<file path="src/rtl/gaussian_cascade_wrapper.sv">
// gaussian_cascade_wrapper
//   Chains NUM_STAGES Gaussian kernel cores. The cores only advance when an
//   input pixel is accepted. Results produced while the cascade is priming
//   are dropped, priming restarts at every frame boundary, and valid results
//   are buffered in an output FIFO that applies full/empty backpressure.
//   Optional feature macro: GAUSS_STALL_CNT_EN adds the stall_cnt port.
// Ports:
//   clk, rst      clock, synchronous active-high reset
//   valid, din    input pixel from the down sampler
//   rd_en_down    input accepted this cycle (valid & in_ready)
//   in_ready      wrapper can accept (FIFO not full)
//   rd_en_up      read request from the up sampler
//   dout          FIFO read data; valid_out flags a granted read
//   empty, full   FIFO status
//   frame_done    one-cycle pulse after the last accepted pixel of a frame
//   overflow      sticky, write attempted while full
//   stall_cnt     (GAUSS_STALL_CNT_EN) cycles with valid & !in_ready

// 3-tap [1 2 1]/4 smoothing core, rounded, advancing only on ce.
module gaussian_core #(
   parameter int DATA_WIDTH = 8
) (
   input  logic                  clk,
   input  logic                  rst,
   input  logic                  ce,
   input  logic [DATA_WIDTH-1:0] din,
   output logic [DATA_WIDTH-1:0] dout
);
   logic [DATA_WIDTH-1:0] tap0, tap1;
   logic [DATA_WIDTH+1:0] sum;

   always_comb begin
      sum = {2'b00, din} + {1'b0, tap0, 1'b0} + {2'b00, tap1} + (DATA_WIDTH+2)'(2);
   end

   always_ff @(posedge clk) begin
      if (rst) begin
         tap0 <= '0;
         tap1 <= '0;
         dout <= '0;
      end else if (ce) begin
         tap0 <= din;
         tap1 <= tap0;
         dout <= DATA_WIDTH'(sum >> 2);
      end
   end
endmodule

module gaussian_cascade_wrapper #(
   parameter int DATA_WIDTH      = 8,
   parameter int NUM_STAGES      = 2,
   parameter int PRIME_PER_STAGE = 806,
   parameter int FRAME_PIXELS    = 307200,
   parameter int FIFO_DEPTH      = 16
) (
   input  logic                  clk,
   input  logic                  rst,
   input  logic                  valid,
   input  logic [DATA_WIDTH-1:0] din,
   output logic                  rd_en_down,
   output logic                  in_ready,
   input  logic                  rd_en_up,
   output logic [DATA_WIDTH-1:0] dout,
   output logic                  valid_out,
   output logic                  empty,
   output logic                  full,
   output logic                  frame_done,
   output logic                  overflow
`ifdef GAUSS_STALL_CNT_EN
   ,
   output logic [15:0]           stall_cnt
`endif
);
   localparam int PRIME_TOTAL = NUM_STAGES * PRIME_PER_STAGE;
   localparam int PW = $clog2(PRIME_TOTAL + 1);
   localparam int FW = (FRAME_PIXELS > 1) ? $clog2(FRAME_PIXELS) : 1;
   localparam int AW = $clog2(FIFO_DEPTH);

   logic [PW-1:0]         prime_cnt;
   logic [FW-1:0]         frame_cnt;
   logic [AW-1:0]         wr_ptr, rd_ptr;
   logic [AW:0]           count;
   logic [DATA_WIDTH-1:0] mem [FIFO_DEPTH];
   logic [DATA_WIDTH-1:0] chain [NUM_STAGES+1];
   logic                  accept, wr, rd, last_pixel;

   assign chain[0] = din;

   for (genvar g = 0; g < NUM_STAGES; g++) begin : g_stage
      gaussian_core #(.DATA_WIDTH(DATA_WIDTH)) u_core (
         .clk  (clk),
         .rst  (rst),
         .ce   (accept),
         .din  (chain[g]),
         .dout (chain[g+1])
      );
   end

   always_comb begin
      full       = (count == (AW+1)'(FIFO_DEPTH));
      empty      = (count == '0);
      in_ready   = !full;
      accept     = valid & in_ready;
      rd_en_down = accept;
      last_pixel = (frame_cnt == FW'(FRAME_PIXELS - 1));
      // Written word is the last core's output before this accept advances it.
      wr         = accept & (prime_cnt == PW'(PRIME_TOTAL));
      rd         = rd_en_up & !empty;
   end

   always_ff @(posedge clk) begin
      if (rst) begin
         prime_cnt  <= '0;
         frame_cnt  <= '0;
         frame_done <= 1'b0;
      end else begin
         frame_done <= accept & last_pixel;
         if (accept) begin
            if (last_pixel) begin
               frame_cnt <= '0;
               prime_cnt <= '0;
            end else begin
               frame_cnt <= frame_cnt + 1'b1;
               if (prime_cnt != PW'(PRIME_TOTAL))
                  prime_cnt <= prime_cnt + 1'b1;
            end
         end
      end
   end

   always_ff @(posedge clk) begin
      if (wr)
         mem[wr_ptr] <= chain[NUM_STAGES];
   end

   always_ff @(posedge clk) begin
      if (rst) begin
         wr_ptr    <= '0;
         rd_ptr    <= '0;
         count     <= '0;
         dout      <= '0;
         valid_out <= 1'b0;
         overflow  <= 1'b0;
      end else begin
         valid_out <= rd;
         if (wr)
            wr_ptr <= wr_ptr + 1'b1;
         if (rd) begin
            dout   <= mem[rd_ptr];
            rd_ptr <= rd_ptr + 1'b1;
         end
         case ({wr, rd})
            2'b10:   count <= count + 1'b1;
            2'b01:   count <= count - 1'b1;
            default: count <= count;
         endcase
         if (wr & full)
            overflow <= 1'b1;
      end
   end

`ifdef GAUSS_STALL_CNT_EN
   always_ff @(posedge clk) begin
      if (rst)
         stall_cnt <= '0;
      else if (accept & last_pixel)
         stall_cnt <= '0;
      else if (valid & !in_ready & (stall_cnt != 16'hFFFF))
         stall_cnt <= stall_cnt + 1'b1;
   end
`endif
endmodule

</file>
<file path="config.mk">
export PLATFORM = ihp-sg13g2
export DESIGN_NAME = gaussian_cascade_wrapper
export DESIGN_NICKNAME = d
export VERILOG_FILES = /design/src/rtl/gaussian_cascade_wrapper.sv
export SDC_FILE = /design/constraint.sdc
export NUM_CORES = 1
export LEC_CHECK = 0
export BUFFER_PORTS_ARGS = -buffer_cell sg13g2_buf_1
export CAP_MARGIN = 20
export CORE_MARGIN = 25
export CORE_UTILIZATION = 50
export CTS_CLUSTER_DIAMETER = 30
export DETAILED_ROUTE_END_ITERATION = 7
export GPL_TIMING_DRIVEN = 0
export PLACE_DENSITY = 0.8
export SLEW_MARGIN = 20
export SYNTH_ARGS = -nofsm -noshare
export SYNTH_HDL_FRONTEND = slang
export SYNTH_HIERARCHICAL = 1
export SYNTH_SLANG_ARGS = --single-unit
</file>
<file path="constraint.sdc">
create_clock -name clk -period 2.21 [get_ports clk]
set_clock_uncertainty 0.15 [all_clocks]
set_input_delay 0 -clock clk [delete_from_list [all_inputs] [get_ports clk]]
set_output_delay 0 -clock clk [all_outputs]
set_load 0.005 [all_outputs]
</file>
---- Yosys cells after proc, flatten, opt, wreduce, memory -nomap -nowiden ----
Memory sizes are Yosys's and may differ from the RTL's. A register that Yosys moved wholly into a read port is not among the register bits.
Index checks and enable logic that the tools add are counted.
storage, ports and cells
  bits in latches ......................... 0
  memory bits (read-only) ................. 0
  word-level logic and storage cells ...... 50
  memory bits (writable) .................. 128
  register bits ........................... 94
  output and inout bits ................... 15
  memories kept ........................... 1
memory list
  name  depth  width  read ports  clocked after Yosys merged registers in  write ports  line  RTL
  mem   16     8      1           1                                        1            83    logic [DATA_WIDTH-1:0] mem [FIFO_DEPTH];
cells by class
  bitwise logic cells ..................... 5
  multipliers ............................. 0
  equal/unequal tests ..................... 6
  multiplexer cells ....................... 6
  $lt $le $gt $ge ......................... 0
  reductions and logical operators ........ 6
  add/sub/neg operators ................... 12
  divide/modulo/power cells ............... 0
  shifts and indexed selects .............. 0
operator list
  cell                                                                count
  11-bit 2-to-1 mux                                                   2
  10-bit by 2-bit adder with 10-bit output, second input constant     2
  10-bit by 8-bit adder with 10-bit output                            2
  8-bit by 9-bit adder with 10-bit output                             2
  19-bit by 1-bit adder with 19-bit output, second input constant     1
  19-bit == test, second input constant                               1
  19-bit 2-to-1 mux                                                   1
  11-bit by 1-bit adder with 11-bit output, second input constant     1
  11-bit == test, second input constant                               1
  11-bit != test, second input constant                               1
  5-bit case mux with 2 select lines                                  1
  4-bit by 1-bit adder with 4-bit output, second input constant       2
  5-bit by 1-bit adder with 5-bit output, second input constant       1
  1-bit AND                                                           5
  5-bit == test, second input constant                                1
  5-bit zero test                                                     1
  5-bit by 1-bit subtractor with 5-bit output, second input constant  1
  2-bit nonzero test                                                  2
  2-bit by 1-bit == test with 1-bit output, second input constant     1
  2-bit == test, second input constant                                1
  1-bit zero test                                                     2
  1-bit 2-to-1 mux                                                    2
  2-bit AND reduction                                                 1

---- Longest topological paths before layout ----
Gate-level depths: netlist of the first run.
  word-level depth ........................ 6
  gate-level depth with buffers ........... 9

---- Hierarchy ----
Netlist of the first run, hierarchy kept.
modules (own cells, without submodules)
  module                    instances  area an instance (µm²)  cells an instance
  gaussian_cascade_wrapper  1          16,182.1                697
  gaussian_core             2          3,144.2                 232

---- Least setup slack after synthesis of the first run ----
Ideal clock, no wire load.
  path type ............................... register to register
  start ................................... register count[0]
  end ..................................... register g_stage[0].u_core.tap0[4]
  data required time ...................... 1.934 ns
  buffers on the path ..................... 4
  path slack .............................. 0.586 ns
  arrival ................................. 1.347 ns
  library setup time ...................... 0.126 ns
  period minus slack after synthesis ...... 1.624 ns
  cell stages (with the launch flop) ...... 10
  path through ............................ dfrbpq_1 > buf_8 > or4_2 > o21ai_1 > inv_4 > buf_2 > buf_1 > buf_1 > nand2b_1 > a21oi_1
on the way
  word-level cells in the longest chain between the ends .. 3
RTL lines
  item                      line  RTL
  start: declaration        82    logic [AW:0] count;
  start signal: assignment  153   2'b10: count <= count + 1'b1;
  start signal: assignment  154   2'b01: count <= count - 1'b1;
  start signal: assignment  155   default: count <= count;
  5-bit == test             100   full = (count == (AW+1)'(FIFO_DEPTH));
  1-bit zero test           102   in_ready = !full;
  1-bit AND                 103   accept = valid & in_ready;
  net rd_en_down            60    output logic rd_en_down,
  end signal: assignment    42    tap0 <= din;
  end: declaration          29    logic [DATA_WIDTH-1:0] tap0, tap1;
The timed path passes the listed nets, and every way through them passes these cells.
A chain may end at the register's enable or synchronous reset.

---- Final worst setup path of the first run ----
  start ................................... register count[2]
  end ..................................... register g_stage[1].u_core.tap0[2]
on the way
  word-level cells in the longest chain between the ends .. 3
RTL lines
  item                    line
  5-bit == test           100
  1-bit zero test         102
  1-bit AND               103
  end signal: assignment  42
  end: declaration        29
No other way between the ends.

==> flow_summary_export.csv, run 1 <==
group,metric,value,unit
floorplanning,die-area,68640,um2
grt,grt_pass1_wl,72320,um
critical_path,cpMostUsedCell,"buf_4",
clock_tree,cts_tree,"built",
finish,diodes,0,
floorplanning,die_h,262.0,um
critical_path,cp_max_fo,8,
clock_tree,cts_buffers,84,
clock_tree,clkSinkCount,229,
synth,synthFlopType,"dfrbpq_1",
timing,fmax,481.7,MHz
timing,tightest_slew,0.4476,ns
timing,drv_fanout,1,
routing,vias,10201,
timing,final-setup-viol-count,0,
finish,n_fill_cell,1767,
run_status,status,"finished, violations left",
place,port_buffers,25,
min_path,hold_path_class,"in -> reg",
synth,ys_seq_area_share,49.92,%
floorplanning,core_area,43910,um2
critical_path,cp.required,2.30,ns
grt,grt-ovfl-total,0,
clock_tree,insertion_delay,0.39,ns
clock_tree,clk_pin_slew,0.02,ns
synth,synth_top_cell_area_share,49.92,%
critical_path,cp_cell_sequence,"buf_8 > or4_2 > o21ai_1 > buf_2 > inv_4 > buf_4 > buf_4 > buf_4 > buf_1 > buf_4 > buf_1 > buf_4 > nand2b_1 > a21oi_1",
pwr,p_per_area,540.5,nW/um2
critical_path,cpMaxStageDelayCell,"or4_2",
finish,area_delta_synth_final,33.73,%
finish,nets,1591,
critical_path,critPathKind,"reg -> reg",
run_status,violations,"fanout limit",
grt,grtUsageTotal,8.906,%
timing,final_max_slew_viol_count,0,
routing,drt-total-wl,47560,um
routing,drc,0,
critical_path,start_kind,"flop",
place,hpwlAfterDp,29380,um
floorplanning,num_io_pins,27,
routing,viasPerCell,6.235,
place,dpl_cell_area,24710,um2
synth,avgSynthCellArea,19.36,um2
synth,yosysUniqueCellTypes,38,
pwr,p_leak,1158,nW
routing,metal2_length,26720,um
floorplanning,tap_cells,0,
clock_tree,cts_buffer_depth,3,
synth,yosysTopAreaCell,"dfrbpq_1",
grt,grt_max_degree,17,
routing,drt_iter0_drc,764,
pwr,ir_worst_vdd,7.905,mV
routing,firstDrtPassIters,5,
routing,ant_nets,0,
critical_path,cp-end-kind,"flop",
critical_path,critical_path_arrival,2.17,ns
synth,synth_area,22470,um2
grt,antenna_found_initial,0,
floorplanning,start_util,51.18,%
grt,grt_pass1_vias,10118,
synth,synth.area.top_cells,"dfrbpq_1 50%, mux2_1 11%, mux4_1 5.3%, nand2_1 3.4%, a21oi_1 3.4%",
floorplanning,die_w,262.0,um
place,dp.cells,1470,
finish,layout-drive-gt1-share,13.75,%
finish,fin_area,30050,um2
synth,synth_warnings,5,
critical_path,cp_num_buf_inv,10,
synth,synth_seq_cells,229,
floorplanning,std_cell_rows,55,
flow_run,drv_cap,0,
routing,dr_wl_metal4,3038,um
critical_path,crit_family,"buffers and inverters",
clock_tree,htreeDepth,4,
timing,period_minus_slack,2.076,ns
timing,finalHoldViolCount,0,
finish,fin_cells,1636,
place,place.gp.congestion,0.4762,
synth,ys_top_cells_by_count,"229 x dfrbpq_1, 140 x mux2_1, 104 x nand2_1, 83 x a21oi_1, 78 x nor2_1",
synth,post-synth-top-count-cell,"dfrbpq_1",
timing,relSlewSlack,82.15,%
critical_path,slowest_delay,0.27,ns
timing,period_share,93.93,%
clock_tree,root_buffer,"buf_8",
routing,wl_metal3,17730,um
routing,routedWlPerCell,29.07,um
synth,netlist_instances,1161,
-- cell families (layout without fill, tap and decap cells) --
| logic type | after synthesis | after routing | share of synthesized area (%) |
|---|---|---|---|
| compound gates | 165 | 165 | 7.078 |
| xor+xnor | 74 | 74 | 4.780 |
| buf+inv | 124 | 373 | 5.765 |
| flops | 229 | 229 | 49.92 |
| mux | 171 | 171 | 16.56 |
| other cells | 4 | 230 | 0.1292 |
| simple gates | 394 | 394 | 15.76 |
-- placed cells by master, fill, tap and decap left out, types with 16 or more instances in the layout --
cell type,n
a21oi_1,83
o21ai_1,49
buf_8,30
inv_1,43
xnor2_1,50
nand2b_1,37
nand2_1,104
buf_16,100
nor2b_1,18
mux4_1,31
nand3_1,39
buf_1,123
nand4_1,18
a22oi_1,20
tiehi,229
nor3_1,21
xor2_1,24
dfrbpq_1,229
nor2_1,78
buf_2,31
nor4_1,16
mux2_1,140
-- timing repair --
| item | in CTS | in global routing |
|---|---|---|
| hold endpoints to repair | 40 | 0 |
| setup endpoints to repair | 51 | 59 |
| hold buffers | 13 | 0 |
| gates resized for setup | 18 | 12 |
| setup buffers | 10 | 3 |
| pin swaps | 1 | 7 |
-- report_power, final --
group | internal [mW] | switching, mW | total (mW)
registers | 5.74 | 0.0488 | 5.79
clock network | 6.84 | 2.25 | 9.09
logic | 0.740 | 0.619 | 1.36
total | 13.3 | 2.92 | 16.2
-- flip-flops by register name, summed over array words and instances, names as in the netlist --
signal,count
frame_done,1
frame_cnt,19
g_stage.u_core/tap1,16
dout,8
mem,128
g_stage.u_core/tap0,16
rd_ptr,4
count,5
wr_ptr,4
valid_out,1
g_stage.u_core/dout,16
prime_cnt,11
-- stage by stage --
| step | setup TNS [ns] | hold WS (ns) | setup slack (ns) | total power [mW] | util, % |
|---|---|---|---|---|---|
| floorplan | 0 | -0.04008 | 0.5863 | 6.826 | - |
| global placement | 0 | 0.03703 | 0.2434 | 7.010 | 55.33 |
| detailed placement | -8.222 | 0.05255 | -0.2605 | 7.093 | 56.29 |
| CTS | 0 | 0.03238 | 0.002282 | 16.17 | 68.28 |
| global route | -0.06697 | 0.06528 | -0.01589 | 16.58 | 68.44 |
| finish | 0 | 0.07750 | 0.1342 | 16.24 | 68.44 |
-- per-layer routing --
layer / global-route usage, % / share of wire (%) / vias to the layer above
Metal5: 0 / 0.14 / -
Metal4: 0.2573 / 6.4 / 7
Metal3: 12.05 / 37 / 472
Metal2: 24.71 / 56 / 4771
Metal1: - / - / 4951
-- layout make-up --
type / count / area, um2 / share of cell area, %
repair buffers: 106 / 983.4 / 3.273
flip-flops and latches: 229 / 11220 / 37.33
clock buffers: 109 / 4705 / 15.66
inverters: 28 / 157.9 / 0.5253
plain buffers: 96 / 1145 / 3.810
clock inverters: 34 / 235.9 / 0.7849
tie cells: 230 / 1669 / 5.555
multi-input cells: 804 / 9936 / 33.06
-- path summary, 6_finish.rpt --
check | from | end | slack (ns) | cells past startpoint
hold / removal | din[4] | g_stage[0].u_core/tap0[4] | 0.08 | 4
setup reg to reg | count[2] | g_stage[1].u_core/tap0[2] | 0.13 | 14
hold reg to reg | g_stage[1].u_core/dout[5] | g_stage[1].u_core/dout[5] | 0.15 | 2
setup / recovery | count[2] | g_stage[1].u_core/tap0[2] | 0.13 | 14
-- worst reg2reg max path: stages (launching register included) --
cell,delay (ns)
dfrbpq_1,0.17
buf_8,0.08
or4_2,0.27
o21ai_1,0.15
buf_2,0.13
inv_4,0.05
buf_4,0.11
buf_4,0.10
buf_4,0.10
buf_1,0.11
buf_4,0.11
buf_1,0.11
buf_4,0.12
nand2b_1,0.09
a21oi_1,0.09
No activity file was read; power rests on OpenSTA's default activity.
==> inputs of run 2 (changes only) <==
--- a/config.mk
+++ b/config.mk
@@ -9,10 +9,12 @@
 export CAP_MARGIN = 20
 export CORE_MARGIN = 25
 export CORE_UTILIZATION = 50
+export CTS_BUF_LIST = sg13g2_buf_8
 export CTS_CLUSTER_DIAMETER = 30
 export DETAILED_ROUTE_END_ITERATION = 7
 export GPL_TIMING_DRIVEN = 0
 export PLACE_DENSITY = 0.8
+export SETUP_SLACK_MARGIN = 0.5
 export SLEW_MARGIN = 20
 export SYNTH_ARGS = -nofsm -noshare
 export SYNTH_HDL_FRONTEND = slang
==> run 2 against run 1 <==
The flow still finishes with violations (fanout limit). Via count rose by 6.9%. Cell count rose by 4.3%. Largest cell class unchanged. Global-route usage fell by 0.23 points.
==> flow_summary_export.csv, run 2 (same netlist as run 1, synthesis figures left out) <==
group,metric,value,unit
clock_tree,cts_buffer_depth,3,
critical_path,critPathKind,"reg -> reg",
run_status,status,"finished, violations left",
grt,grtUsageTotal,8.672,%
finish,top_register,"mem",
place,port_buffers,25,
floorplanning,die_h,262.0,um
floorplanning,tap_cells,0,
routing,ant_nets,0,
critical_path,critical_path_arrival,2.18,ns
floorplanning,std_cell_rows,55,
grt,grt_pass1_vias,10363,
clock_tree,cts_buffers,84,
routing,viasPerCell,6.391,
timing,tightest_slew,0.3994,ns
routing,vias,10903,
timing,period_minus_slack,2.135,ns
routing,firstDrtPassIters,5,
timing,fmax,468.4,MHz
clock_tree,clkSinkCount,229,
pwr,p_leak,1137,nW
routing,drt_iter0_drc,844,
critical_path,cp.required,2.26,ns
grt,grt_max_degree,17,
place,place.gp.congestion,0.4762,
timing,finalHoldViolCount,0,
grt,antenna_found_initial,1,
pwr,ir_worst_vdd,8.001,mV
critical_path,start_kind,"flop",
timing,period_share,96.60,%
critical_path,cp_max_fo,5,
place,hpwlAfterDp,29380,um
routing,drt-total-wl,52270,um
floorplanning,start_util,51.18,%
clock_tree,root_buffer,"buf_8",
finish,nets,1661,
timing,final_max_slew_viol_count,0,
finish,layout-drive-gt1-share,21.40,%
finish,fin_area,30560,um2
timing,final-setup-viol-count,0,
min_path,hold_path_class,"in -> reg",
grt,grt_pass1_wl,71220,um
clock_tree,clk_pin_slew,0.03,ns
floorplanning,die_w,262.0,um
place,dpl_cell_area,24710,um2
flow_run,drv_cap,0,
finish,diodes,0,
clock_tree,cts_tree,"built",
place,dp_slack,-0.2605,ns
floorplanning,num_io_pins,27,
timing,drv_fanout,1,
timing,fin_ws,0.07507,ns
clock_tree,htreeDepth,4,
finish,reg.largest.list,"mem (128), frame_cnt (19)",
finish,area_delta_synth_final,35.98,%
timing,rsz0062_at_grt,"yes",
critical_path,cp-end-kind,"flop",
floorplanning,die-area,68640,um2
finish,largest_reg_flops,128,
timing,timing.hold.ws,0.1084,ns
grt,grt-ovfl-total,0,
finish,fin_util,69.59,%
finish,layout_common_cells,"229 x tiehi, 222 x dfrbpq_1, 147 x buf_8",
timing,relSlewSlack,84.07,%
pwr,p_per_area,417.9,nW/um2
run_status,violations,"fanout limit",
routing,routedWlPerCell,30.64,um
routing,drc,0,
finish,layout_commonest_cell,"tiehi",
clock_tree,insertion_delay,0.33,ns
floorplanning,core_area,43910,um2
pwr,p_total,12.77,mW
[run 2: cell count changes in the layout (fill, tap and decap cells not counted), sizes merged]
cell and delta:
buf +69, dlygate4sd3 -1, inv +2
[run 2: path summary, 6_finish.rpt]
check | from | endpoint | slack [ns] | depth (start not counted)
worst max-delay path | count[0] | frame_cnt[8] | 0.08 | 19
worst min-delay path | din[0] | g_stage[0].u_core/tap0[0] | 0.11 | 4
worst max register to register | count[0] | frame_cnt[8] | 0.08 | 19
worst min register to register | dout[3] | dout[3] | 0.15 | 2
[run 2: metrics by stage]
stage	cells	setup TNS, ns
finish	1706	0
detailed placement	1470	-8.222
global route	1706	-0.09001
CTS	1679	0
global placement	1412	0
floorplan	1387	0
[run 2: worst max-delay path, cell delays in order (launching register included)]
cell	delay [ns]
dfrbpq_2	0.18
buf_8	0.07
or4_2	0.25
o21ai_1	0.14
buf_1	0.10
buf_1	0.08
buf_2	0.08
buf_2	0.07
buf_1	0.07
buf_1	0.08
buf_1	0.08
buf_1	0.06
buf_2	0.08
buf_8	0.07
buf_16	0.07
buf_16	0.06
buf_2	0.08
nor3_2	0.05
xnor2_1	0.12
nor2_1	0.08
[run 2: layout make-up]
cell class / count / area (um2)
buffer: 96 / 1604
tie: 230 / 1669
timing repair buffer: 176 / 2827
inverter: 28 / 159.7
clock buffer: 107 / 2524
fill: 1708 / 13350
multi-input combinational: 804 / 10280
sequential: 229 / 11230
clock inverter: 36 / 257.6
[run 2: where the power goes]
part	switching [mW]	internal [mW]
logic	0.703	0.954
registers	0.0510	5.74
clock network	1.71	3.61
total	2.47	10.3
[run 2: routing by layer]
| layer | GRT usage [%] | vias to the layer above | routed length (um) |
|---|---|---|---|
| Metal5 | 0 | - | 60 |
| Metal4 | 0.3892 | 8 | 4558 |
| Metal3 | 12.06 | 653 | 19090 |
| Metal2 | 23.51 | 5150 | 28570 |
| Metal1 | - | 5092 | - |
[run 2: timing repair]
item | CTS | global route
cloned | 0 | 0
pin swaps | 63 | 56
endpoints found under the setup margin | 143 | 208
endpoints found under the hold margin | 27 | 0
setup buffers | 54 | 27
hold buffers | 12 | 0
resized for setup | 172 | 104
==> inputs of run 3 (changes only) <==
--- a/config.mk
+++ b/config.mk
@@ -8,12 +8,12 @@
 export BUFFER_PORTS_ARGS = -buffer_cell sg13g2_buf_1
 export CAP_MARGIN = 20
 export CORE_MARGIN = 25
-export CORE_UTILIZATION = 50
+export CORE_UTILIZATION = 62
 export CTS_BUF_LIST = sg13g2_buf_8
 export CTS_CLUSTER_DIAMETER = 30
 export DETAILED_ROUTE_END_ITERATION = 7
 export GPL_TIMING_DRIVEN = 0
-export PLACE_DENSITY = 0.8
+export PLACE_DENSITY = 0.94
 export SETUP_SLACK_MARGIN = 0.5
 export SLEW_MARGIN = 20
 export SYNTH_ARGS = -nofsm -noshare
==> run 3 against run 2 <==
The run still ends with fanout limit unresolved. Global-route usage is 3.2 points higher. Register-to-register slack better by 0.19 ns. Cell area is 4.0% lower. First-iteration DRC count is 72% higher. Non-clock buffer count is 7 lower. Worst setup slack better by 0.17 ns. Flip-flop and latch count stayed put. Largest cell class unchanged. Clock-buffer cell count is 22 lower. Sequential share of layout area is 1.5 points higher.
==> flow_summary_export.csv, run 3 (same netlist as run 1, synthesis figures left out) <==
group,metric,value,unit
routing,dr_wl_metal4,10560,um
finish,fin_cells,1671,
critical_path,reg2reg_slack,0.27,ns
timing,finalHoldViolCount,0,
pwr,p_leak,650.1,nW
critical_path,cpMostUsedCell,"buf_1",
critical_path,slowest_delay,0.34,ns
grt,grtUsageTotal,11.87,%
finish,fin_util,83.56,%
routing,drt_iter0_drc,1448,
min_path,min_from,"din[0]",
min_path,whs_endpoint,"g_stage[0].u_core/tap0[0]",
grt,grt-ovfl-total,0,
critical_path,r2r_cells,11,
critical_path,cp_num_buf_inv,7,
routing,firstDrtPassIters,5,
floorplanning,core_area,35120,um2
place,place.gp.congestion,0.4756,
pwr,p_total,12.01,mW
finish,layout_common_cells,"229 x tiehi, 221 x dfrbpq_1, 140 x mux2_1",
floorplanning,tap_cells,0,
finish,layout-drive-gt1-share,18.55,%
min_path,hold_path_depth,4,
critical_path,crit_family,"buffers and inverters",
grt,grt_max_degree,17,
run_status,violations,"fanout limit",
place,port_buffers,25,
floorplanning,die-area,57780,um2
clock_tree,root_buffer,"buf_8",
finish,diodes,0,
floorplanning,num_io_pins,27,
place,dp.cells,1470,
timing,relSlewSlack,85.49,%
clock_tree,cts_tree,"built",
timing,drv_fanout,1,
critical_path,reg2reg_to,"g_stage[0].u_core/dout[4]",
clock_tree,insertion_delay,0.34,ns
place,hpwlAfterDp,30620,um
timing,period_share,88.75,%
finish,top_register,"mem",
pwr,p_per_area,409.2,nW/um2
clock_tree,cts_buffers,75,
grt,antenna_found_initial,0,
finish,n_fill_cell,1011,
finish,area_delta_synth_final,30.59,%
floorplanning,die_h,240.4,um
critical_path,critical_path_arrival,1.98,ns
timing,fin_tns_setup,0,ns
routing,drc,0,
clock_tree,clkSinkCount,229,
critical_path,cp.required,2.23,ns
finish,nets,1645,
timing,fmax,509.8,MHz
routing,ant_nets,0,
grt,grt_pass1_wl,79450,um
floorplanning,std_cell_rows,49,
critical_path,cp-end-kind,"flop",
routing,drt-total-wl,63960,um
finish,largest_reg_flops,128,
critical_path,worstSetupStartpoint,"din[2]",
critical_path,cp_max_fo,8,
critical_path,critPathKind,"in -> reg",
finish,reg.largest.list,"mem (128), frame_cnt (19)",
timing,timing.hold.ws,0.1007,ns
critical_path,start_kind,"primary input",
routing,vias,12077,
routing,routedWlPerCell,38.28,um
grt,grt_pass1_vias,10520,
timing,final_max_slew_viol_count,0,
finish,layout_commonest_cell,"tiehi",
routing,viasPerCell,7.227,
critical_path,cp_cell_sequence,"dlygate4sd3_1 > buf_1 > buf_2 > buf_1 > a21oi_1 > nor3_1 > nor2b_1 > a221oi_1 > buf_1 > buf_2 > buf_1 > nor4_1 > nor4_1",
floorplanning,die_w,240.4,um
min_path,hold_path_class,"in -> reg",
routing,highest_layer,"Metal5",
timing,period_minus_slack,1.961,ns
clock_tree,clk_pin_slew,0.03,ns
critical_path,cpMaxStageDelayCell,"dlygate4sd3_1",
floorplanning,start_util,63.99,%
pwr,ir_worst_vdd,9.653,mV
critical_path,r2r_start,"g_stage[0].u_core/tap1[3]",
routing,metal2_length,31520,um
timing,rsz0062_at_grt,"yes",
clock_tree,htreeDepth,4,
run_status,status,"finished, violations left",
timing,tightest_slew,0.3639,ns
routing,wl_metal3,21780,um
clock_tree,cts_buffer_depth,3,
timing,final-setup-viol-count,0,
flow_run,drv_cap,0,
## run 3: layer usage
layer	GRT usage [%]	vias to the layer above
Metal2	32.73	5783
Metal4	1.669	19
Metal5	0	-
Metal1	-	5018
Metal3	15.22	1257
## run 3: what timing repair did
action,in CTS,in global routing
hold buffers,13,0
endpoints found under the setup margin,143,186
pin swaps,24,84
setup buffers,23,50
gates resized for setup,79,152
hold endpoints to repair,20,0
## run 3: per-stage QoR
step,setup slack (ns),cell area [um2]
floorplan,0.5863,24110
global route,0.2265,29340
detailed placement,-0.1053,24710
finish,0.2486,29340
CTS,0.4693,27700
global placement,0.3041,24290
## run 3: where the power goes
part	switching (mW)	internal, mW	total (mW)
Sequential	0.0532	5.73	5.79
Clock	1.68	2.88	4.56
Combinational	0.752	0.910	1.66
Total	2.48	9.53	12.0
## run 3: how the worst max path moves through the flow
stage	end	slack (ns)	cells past startpoint
final	g_stage[0].u_core/dout[4]	0.25	13
after global placement	g_stage[0].u_core/dout[2]	0.30	9
after CTS	mem[12][6]	0.47	10
after detailed placement	dout[7]	-0.11	10
after global routing	g_stage[1].u_core/dout[7]	0.23	13
after floorplan	g_stage[0].u_core/tap0[4]	0.59	9
## run 3: cell type report
cell class | instances | area (um2) | share of cell area [%]
Tie cell | 230 | 1669 | 5.688
Timing Repair Buffer | 169 | 2264 | 7.717
Inverter | 28 | 159.7 | 0.5441
Multi-Input combinational cell | 804 | 10220 | 34.84
Sequential cell | 229 | 11230 | 38.28
Clock inverter | 30 | 215.9 | 0.7358
Buffer | 96 | 1573 | 5.361
Clock buffer | 85 | 2005 | 6.832
## run 3: worst reg2reg max path, stage by stage, from the launching register on
cell and delay (ns):
dfrbpq_1 0.19, buf_2 0.10, buf_2 0.12, nand2_2 0.10, nor3_1 0.17, nor2b_1 0.08, a221oi_1 0.28, buf_1 0.14
buf_2 0.08, buf_1 0.08, nor4_1 0.06, nor4_1 0.21
